`config.mk`:
```
export PLATFORM = asap7
export DESIGN_NAME = result_drain_packer
export DESIGN_NICKNAME = d
export VERILOG_FILES = /design/src/rtl/result_drain_packer.sv
export SDC_FILE = /design/constraint.sdc
export NUM_CORES = 1
export LEC_CHECK = 0
export BUFFER_PORTS_ARGS = -buffer_cell BUFx3_ASAP7_75t_R
export CAP_MARGIN = 30
export CORE_MARGIN = 2
export CORE_UTILIZATION = 45
export CORNER = BC
export DETAILED_ROUTE_END_ITERATION = 6
export GPL_TIMING_DRIVEN = 0
export PLACE_DENSITY = 0.7
export SLEW_MARGIN = 20
export SYNTH_ARGS = -nofsm -noshare
export SYNTH_HDL_FRONTEND = slang
export SYNTH_SLANG_ARGS = --single-unit
```
`constraint.sdc`:
```
# times in ps, capacitances in fF
create_clock -name i_clk -period 513 [get_ports i_clk]
set_clock_uncertainty 10 [all_clocks]
set_input_delay 51.3 -clock i_clk [delete_from_list [all_inputs] [get_ports i_clk]]
set_output_delay 51.3 -clock i_clk [all_outputs]
set_load 5 [all_outputs]
```
`src/rtl/result_drain_packer.sv`:
```
// result_drain_packer: drains a programmed number of FP24 results from the
// result FIFO (1-cycle read latency) and packs them eight per 256-bit beat,
// one result per 32-bit lane, presented on a valid/ready stream.
module result_drain_packer #(
    parameter int LANES = 8,
    parameter int CNT_W = 15
) (
    input  logic                  i_clk,
    input  logic                  i_reset,
    input  logic                  i_start,
    input  logic [CNT_W-1:0]      i_drain_count,
    output logic                  o_result_fifo_ren,
    input  logic [23:0]           i_result_fifo_rdata,
    input  logic                  i_result_fifo_empty,
    output logic [LANES*32-1:0]   o_out_data,
    output logic [LANES-1:0]      o_out_lane_mask,
    output logic                  o_out_valid,
    input  logic                  i_out_ready,
    output logic                  o_out_last,
    output logic                  o_busy,
    output logic                  o_done,
    output logic [11:0]           o_beats_sent,
    output logic [1:0]            o_state
);

    localparam int LW = $clog2(LANES + 1);
    localparam int LI = $clog2(LANES);

    typedef enum logic [1:0] {
        ST_IDLE = 2'd0,
        ST_FILL = 2'd1,
        ST_SEND = 2'd2,
        ST_DONE = 2'd3
    } state_t;

    state_t            state;
    state_t            state_next;
    logic [CNT_W:0]    remaining_rd;
    logic [LW-1:0]     lane_rd;
    logic [LW-1:0]     lane_wr;
    logic [LI-1:0]     wr_lane;
    logic              rd_pending;
    logic              ren;
    logic              fill_done;

    // Read request and beat-complete conditions from registered state.
    always_comb begin
        ren       = (state == ST_FILL) && !i_result_fifo_empty &&
                    (remaining_rd != '0) && (lane_rd < LW'(LANES));
        // The read landing on this edge is counted as landed, so the beat
        // is presented the cycle right after the final write.
        fill_done = (state == ST_FILL) &&
                    ((lane_wr + LW'(rd_pending)) == lane_rd) &&
                    ((lane_rd == LW'(LANES)) || (remaining_rd == '0));
        wr_lane   = lane_wr[LI-1:0];
    end

    // State register.
    always_ff @(posedge i_clk) begin
        if (i_reset) begin
            state <= ST_IDLE;
        end else begin
            state <= state_next;
        end
    end

    // Next-state selection.
    always_comb begin
        state_next = state;
        case (state)
            ST_IDLE: begin
                if (i_start) begin
                    state_next = (i_drain_count == '0) ? ST_DONE : ST_FILL;
                end
            end
            ST_FILL: begin
                if (fill_done) begin
                    state_next = ST_SEND;
                end
            end
            ST_SEND: begin
                if (i_out_ready) begin
                    state_next = (remaining_rd != '0) ? ST_FILL : ST_DONE;
                end
            end
            default: begin
                state_next = ST_IDLE;
            end
        endcase
    end

    // State-decoded outputs.
    always_comb begin
        o_result_fifo_ren = ren;
        o_out_valid       = (state == ST_SEND);
        o_busy            = (state == ST_FILL) || (state == ST_SEND);
        o_done            = (state == ST_DONE);
        o_state           = state;
    end

    // Counters, lane packing and beat bookkeeping.
    always_ff @(posedge i_clk) begin
        if (i_reset) begin
            remaining_rd    <= '0;
            lane_rd         <= '0;
            lane_wr         <= '0;
            rd_pending      <= 1'b0;
            o_out_data      <= '0;
            o_out_lane_mask <= '0;
            o_out_last      <= 1'b0;
            o_beats_sent    <= '0;
        end else begin
            rd_pending <= ren;
            case (state)
                ST_IDLE: begin
                    if (i_start) begin
                        remaining_rd    <= {1'b0, i_drain_count};
                        lane_rd         <= '0;
                        lane_wr         <= '0;
                        o_out_data      <= '0;
                        o_out_lane_mask <= '0;
                        o_out_last      <= 1'b0;
                        o_beats_sent    <= '0;
                    end
                end
                ST_FILL: begin
                    if (ren) begin
                        remaining_rd <= remaining_rd - (CNT_W+1)'(1);
                        lane_rd      <= lane_rd + LW'(1);
                    end
                    if (rd_pending) begin
                        o_out_data[{wr_lane, 5'b0} +: 32] <= {8'h00, i_result_fifo_rdata};
                        o_out_lane_mask[wr_lane]          <= 1'b1;
                        lane_wr                           <= lane_wr + LW'(1);
                    end
                    if (fill_done) begin
                        o_out_last <= (remaining_rd == '0);
                    end
                end
                ST_SEND: begin
                    if (i_out_ready) begin
                        o_beats_sent    <= o_beats_sent + 12'd1;
                        o_out_data      <= '0;
                        o_out_lane_mask <= '0;
                        o_out_last      <= 1'b0;
                        lane_rd         <= '0;
                        lane_wr         <= '0;
                    end
                end
                default: begin
                end
            endcase
        end
    end

endmodule

```
==> Word-level counts from Yosys, hierarchy flattened <==
Cells that the tools add are included.
W data, S select, Z words.
{ "op_classes": {"n_addsub": 6, "order_cmp": 3, "eq_ne": 10, "n_shift": 2, "muxes": 33, "n_bitwise": 1, "reduce_logical": 22} }
{ "op_table": {"columns": ["operator", "n"], "rows": [
  ["$mux W256", 3],
  ["$pmux W256 S3", 1],
  ["$bwmux W256", 1],
  ["$shift A32 B10 Y256 const A", 1],
  ["$shiftx A32 B10 Y256", 1],
  ["$mux W16", 2],
  ["$pmux W16 S2", 1],
  ["$mux W12", 2],
  ["$mux W8", 3],
  ["$pmux W12 S2", 1],
  ["$pmux W4 S3", 2],
  ["$pmux W8 S3", 1],
  ["$logic_not A16 Y1", 1],
  ["$mux W4", 4],
  ["$reduce_bool A16 Y1", 1],
  ["$sub A16 B1 Y16 const B", 1],
  ["$logic_not A15 Y1", 1],
  ["$add A12 B1 Y12 const B", 1],
  ["$reduce_and A4 Y1", 3],
  ["$mux W2", 5],
  ["$neg A8 Y10", 1],
  ["$reduce_and A3 Y1", 3],
  ["$add A4 B1 Y4 const B", 2],
  ["$ne A2 B2 Y1 const B", 4],
  ["other kinds (20)", 31]
]} }
{ "word_totals": {"reg_bits": 304, "input_bits": 44, "elab_cells": 86} }

==> Logic depth before layout (Yosys ltp) <==
{ "logic_depth": {"word_depth": 7, "mapped_depth": 10, "mapped_depth_nobuf": 7} }

==> Worst setup path before layout <==
OpenSTA, ideal clock, no wires.
{ "synth_path": {"path_kind": "register -> register", "start": "reg remaining_rd[0]", "end": "reg remaining_rd[3]", "arrival_ps": 213.8, "path_slack_ps": 273.9, "stages_incl_launch_ff": 9, "n_path_buf": 1, "cell_sequence": "DFFHQNx1 AND5x2 AND3x4 AO21x2 INVx4 OR2x6 BUFx3 NAND2x1 AND3x1"} }
{ "synth_between": {"elab_chain_len": 5} }
{ "synth_rtl": {"columns": ["element", "line_no", "rtl"], "rows": [
  ["start: declaration", "38", "logic [CNT_W:0] remaining_rd;"],
  ["start signal: assignment", "117", "remaining_rd <= {1'b0, i_drain_count};"],
  ["start signal: assignment", "128", "remaining_rd <= remaining_rd - (CNT_W+1)'(1);"],
  ["$reduce_bool A16 Y1", "49", "(remaining_rd != '0) && (lane_rd < LW'(LANES));"],
  ["$logic_and A1 B1 Y1", "48", "ren = (state == ST_FILL) && !i_result_fifo_empty &&"],
  ["$logic_and A1 B1 Y1", "49", null],
  ["net o_result_fifo_ren", "12", "output logic o_result_fifo_ren,"],
  ["$ne A2 B2 Y1 (no line)", null, null],
  ["$reduce_and A3 Y1 (no line)", null, null]
]} }
The timed path passes the listed nets, and every way through them passes these cells. The select of a mux whose other input is x is not followed.
A chain may end at the register's enable or synchronous reset.

==> Worst setup path after layout <==
{ "layout_path": {"start": "reg state[0], in the netlist o_state[0]", "end": "out o_busy"} }
{ "layout_between": {"elab_chain_len": 2} }
{ "layout_rtl": {"columns": ["element", "line_no", "rtl"], "rows": [
  ["start: declaration", "36", "state_t state;"],
  ["start signal: assignment", "63", "state <= state_next;"],
  ["$eq A2 B1 Y1 / $eq A2 B2 Y1 (equally long branches)", "96", "o_busy = (state == ST_FILL) || (state == ST_SEND);"],
  ["$logic_or A1 B1 Y1 *", "96", null],
  ["end: declaration", "20", "output logic o_busy,"]
]} }
Mark *: on every way between the ends. The rest lies on a longest branch, timed or not.

==> results.py <==
metrics = {
    "routing": {
        "viasPerCell": 7.02,
        "wl_m2_mm": 1.99,
        "dr_wl_m4_um": 669,
        "drt_wl_total_mm": 5.44,
        "drc_errors": 0,
        "route.m3.wl_mm": 2.57,
        "dr.first_iter.drc_count": 318,
        "ant_nets": 0,
        "drtPass1Iterations": 4,
        "post_drt_wl_per_cell_um": 2.65,
        "vias": 14400,
    },
    "power": {
        "power_switching_uw": 685,
        "p_int_mw": 1.36,
        "p_per_area_mw_per_mm2": 9380,
        "combPwrFrac": 0.300,
        "power_frac_clock": 0.325,
        "leakagePower_nw": 145,
        "peakVddDrop_mv": 2.59,
        "p_seq_frac": 0.375,
        "swShare": 0.336,
    },
    "synth": {
        "yosys_warnings": 1,
        "synth_comb_area_leader": "simple AND/OR/NAND/NOR gates",
        "synth_xor_area_frac": 0.00632,
        "netlist_area_um2": 178,
        "syn_area_per_cell_um2": 0.118,
        "synth_compound_area_frac": 0.197,
        "ys_seq_area_frac": 0.394,
        "synth-simple-area-share": 0.257,
        "ys_ff_latch": 240,
        "ys_types": 37,
        "syn_inst": 1506,
        "synth_fa_ha_area_frac": 0,
    },
    "placement": {
        "hpwl_mm": 4.08,
        "dp.cells": 1976,
        "placed_area_um2": 208,
        "io_buffer_count": 261,
        "gp_congestion": 0.577,
    },
    "floorplanning": {
        "die_y_um": 23.9,
        "core_area_um2": 391,
        "die-area_um2": 570,
        "die_w_um": 23.9,
        "io-pin-count": 327,
        "num_rows": 73,
        "start_util": 0.455,
    },
    "global_route": {
        "globalRouteOverflowTotal": 0,
        "grt_pass1_wl_mm": 7.76,
        "grt_max_degree": 14,
        "first_global_vias": 12800,
        "grt_use_total": 0.110,
    },
    "sta": {
        "max_slew_margin": 0.813,
        "worstMarginPinSlew_ps": 59.8,
        "rsz0062_at_grt": "no",
        "min_period_ps": 350,
        "finalHoldViolCount": 0,
        "clock.fmax_mhz": 2860,
        "setup_tns_ps": 0,
        "setup_viol": 0,
        "slew_viol_final": 0,
        "finalCritPeriodShare": 0.682,
    },
    "clocking": {
        "cts_buffers": 29,
        "cts_tree": "done",
        "cts.sinks": 240,
        "cts_max_level": 1,
        "cts-root-to-sink-buffers": 3,
        "clk_pin_slew_worst_paths_ps": 13,
        "clkLatencyLatePin_ps": 75,
        "cts_root_buffer": "BUFx4",
    },
    "run_status": {
        "status": "finished clean",
    },
    "setup_path": {
        "crit_fanout": 10,
        "cp_data_arrival_time_ps": 288,
        "end_kind": "output port",
        "startpoint_type": "flop",
        "cp.required_ps": 452,
        "critical_path_class": "reg -> out",
    },
    "flow_run": {
        "cap_viol_max_count": 0,
    },
    "finish": {
        "final_area_um2": 218,
        "n_antenna_cell": 0,
        "finalNetCount": 1932,
        "instances_no_fill": 2055,
        "syn_to_final_growth_pct": 22.5,
        "drive_gt1_frac": 0.341,
    },
    "min_path": {
        "hold_class": "in -> reg",
    },
}
[state kept, by name (all words and copies together) (netlist names)]
name and flops:
lane_wr 4, remaining_rd 16, rd_pending 1, o_out_lane_mask 8
o_beats_sent 12, o_out_data 192, o_out_last 1, lane_rd 4
o_state 2
[cells in the mapped netlist]
| master | number | area share |
|---|---|---|
| DFFHQNx1 | 240 | 0.39 |
| INVx1 | 239 | 0.059 |
| AOI21x1 | 189 | 0.12 |
| NAND2x1 | 186 | 0.092 |
| OR3x1 | 185 | 0.091 |
| BUFx2 | 183 | 0.075 |
| AO21x1 | 54 | 0.027 |
| AND3x1 | 50 | 0.025 |
| OA211x2 | 41 | 0.027 |
| AND2x2 | 36 | 0.018 |
| OR4x1 | 12 | 0.0069 |
| NOR2x1 | 11 | 0.0054 |
| OR2x2 | 11 | 0.0054 |
| OA21x2 | 9 | 0.0052 |
| BUFx3 | 7 | 0.0034 |
| AND4x1 | 6 | 0.0034 |
| OAI21x1 | 5 | 0.0033 |
| XNOR2x2 | 5 | 0.0045 |
| AO32x1 | 4 | 0.0026 |
| BUFx6f | 4 | 0.0033 |
| OR5x1 | 4 | 0.0026 |
| AND3x4 | 2 | 0.0023 |
| AND5x1 | 2 | 0.0013 |
| AOI211x1 | 2 | 0.0020 |
| AOI221x1 | 2 | 0.0023 |
| BUFx12f | 2 | 0.0030 |
| BUFx4f | 2 | 0.0013 |
| INVx4 | 2 | 0.00098 |
| NOR3x1 | 2 | 0.0018 |
| XOR2x2 | 2 | 0.0018 |
| AND5x2 | 1 | 0.0016 |
| AO21x2 | 1 | 0.00057 |
| AO22x1 | 1 | 0.00074 |
| AO31x2 | 1 | 0.0013 |
| OA31x2 | 1 | 0.0012 |
| OR2x6 | 1 | 0.00098 |
| TIELOx1 | 1 | 0.00025 |
[final timing paths]
check | startpoint | endpoint | slack, ps | depth (start not counted)
setup / recovery | o_state[0] | o_busy | 163 | 7
hold / removal | i_drain_count[0] | remaining_rd[0] | 3 | 4
setup reg to reg | o_state[0] | o_out_data[17] | 248 | 9
hold reg to reg | remaining_rd[15] | remaining_rd[15] | 27 | 1
[what timing repair did]
action	in CTS	in global routing
endpoints found under the hold margin	23	2
setup endpoints to repair	0	0
gates resized for setup	0	0
setup buffers	0	0
hold buffers	25	2
[layout by cell type, fill, tap and decap left out, types with 11 or more instances in the layout]
master and instances:
DFFHQNx1 240, AND3x1 50, OA211x2 41, NAND2x1 186
OR4x1 12, AO21x1 54, INVx1 239, AND2x2 36
BUFx2 218, TIELOx1 64, BUFx8 26, NOR2x1 11
OR3x1 185, BUFx3 268, AOI21x1 189, OR2x2 11
[power groups by stage]
stage	Sequential [mW]	Combinational, mW	Clock (mW)
2_1_floorplan	0.786	0.481	0
3_3_place_gp	0.788	0.599	0
3_5_place_dp	0.788	0.601	0
4_1_cts	0.766	0.606	0.665
5_1_grt	0.766	0.631	0.688
6_report	0.766	0.612	0.663
[critical path: stages (launching register included)]
cell	delay (ps)
DFFHQNx1	44
BUFx3	26
INVx1	17
AND2x2	27
BUFx2	27
BUFx2	31
OR2x2	20
BUFx3	16
[per-stage QoR]
stage	hold WS, ps	util	worst slack [ps]	power, mW
after floorplan	24.8	-	274	1.27
after global placement	26.4	0.531	243	1.39
after detailed placement	26.2	0.531	243	1.39
after CTS	0.437	0.557	161	2.04
after global routing	0.107	0.557	152	2.09
final	3.28	0.557	163	2.04
[kinds of logic after synthesis]
kind of cell | after synthesis
AO/OA/AOI/OAI | 310
XOR/XNOR | 7
buffers and inverters | 439
flip-flops | 240
other | 1
AND/OR/NAND/NOR | 509
[cell type report]
class	count	area [um2]
fillers	2097	173
clock buffers	52	8.12
well taps	146	4.26
flip-flops and latches	240	70.0
tie cells	64	2.80
multi-input cells	826	81.7
repair buffers	288	24.8
plain buffers	198	15.3
inverters	241	10.6
[layer usage]
layer,global-route usage,up-vias,part of all wire
M4,0.0399,223,0.12
M6,0,0,0
M1,-,5461,-
M2,0.246,7714,0.37
M5,0.0217,0,0.039
M7,0,-,0
M3,0.227,1033,0.47
Power figures use the tool's default switching activity.
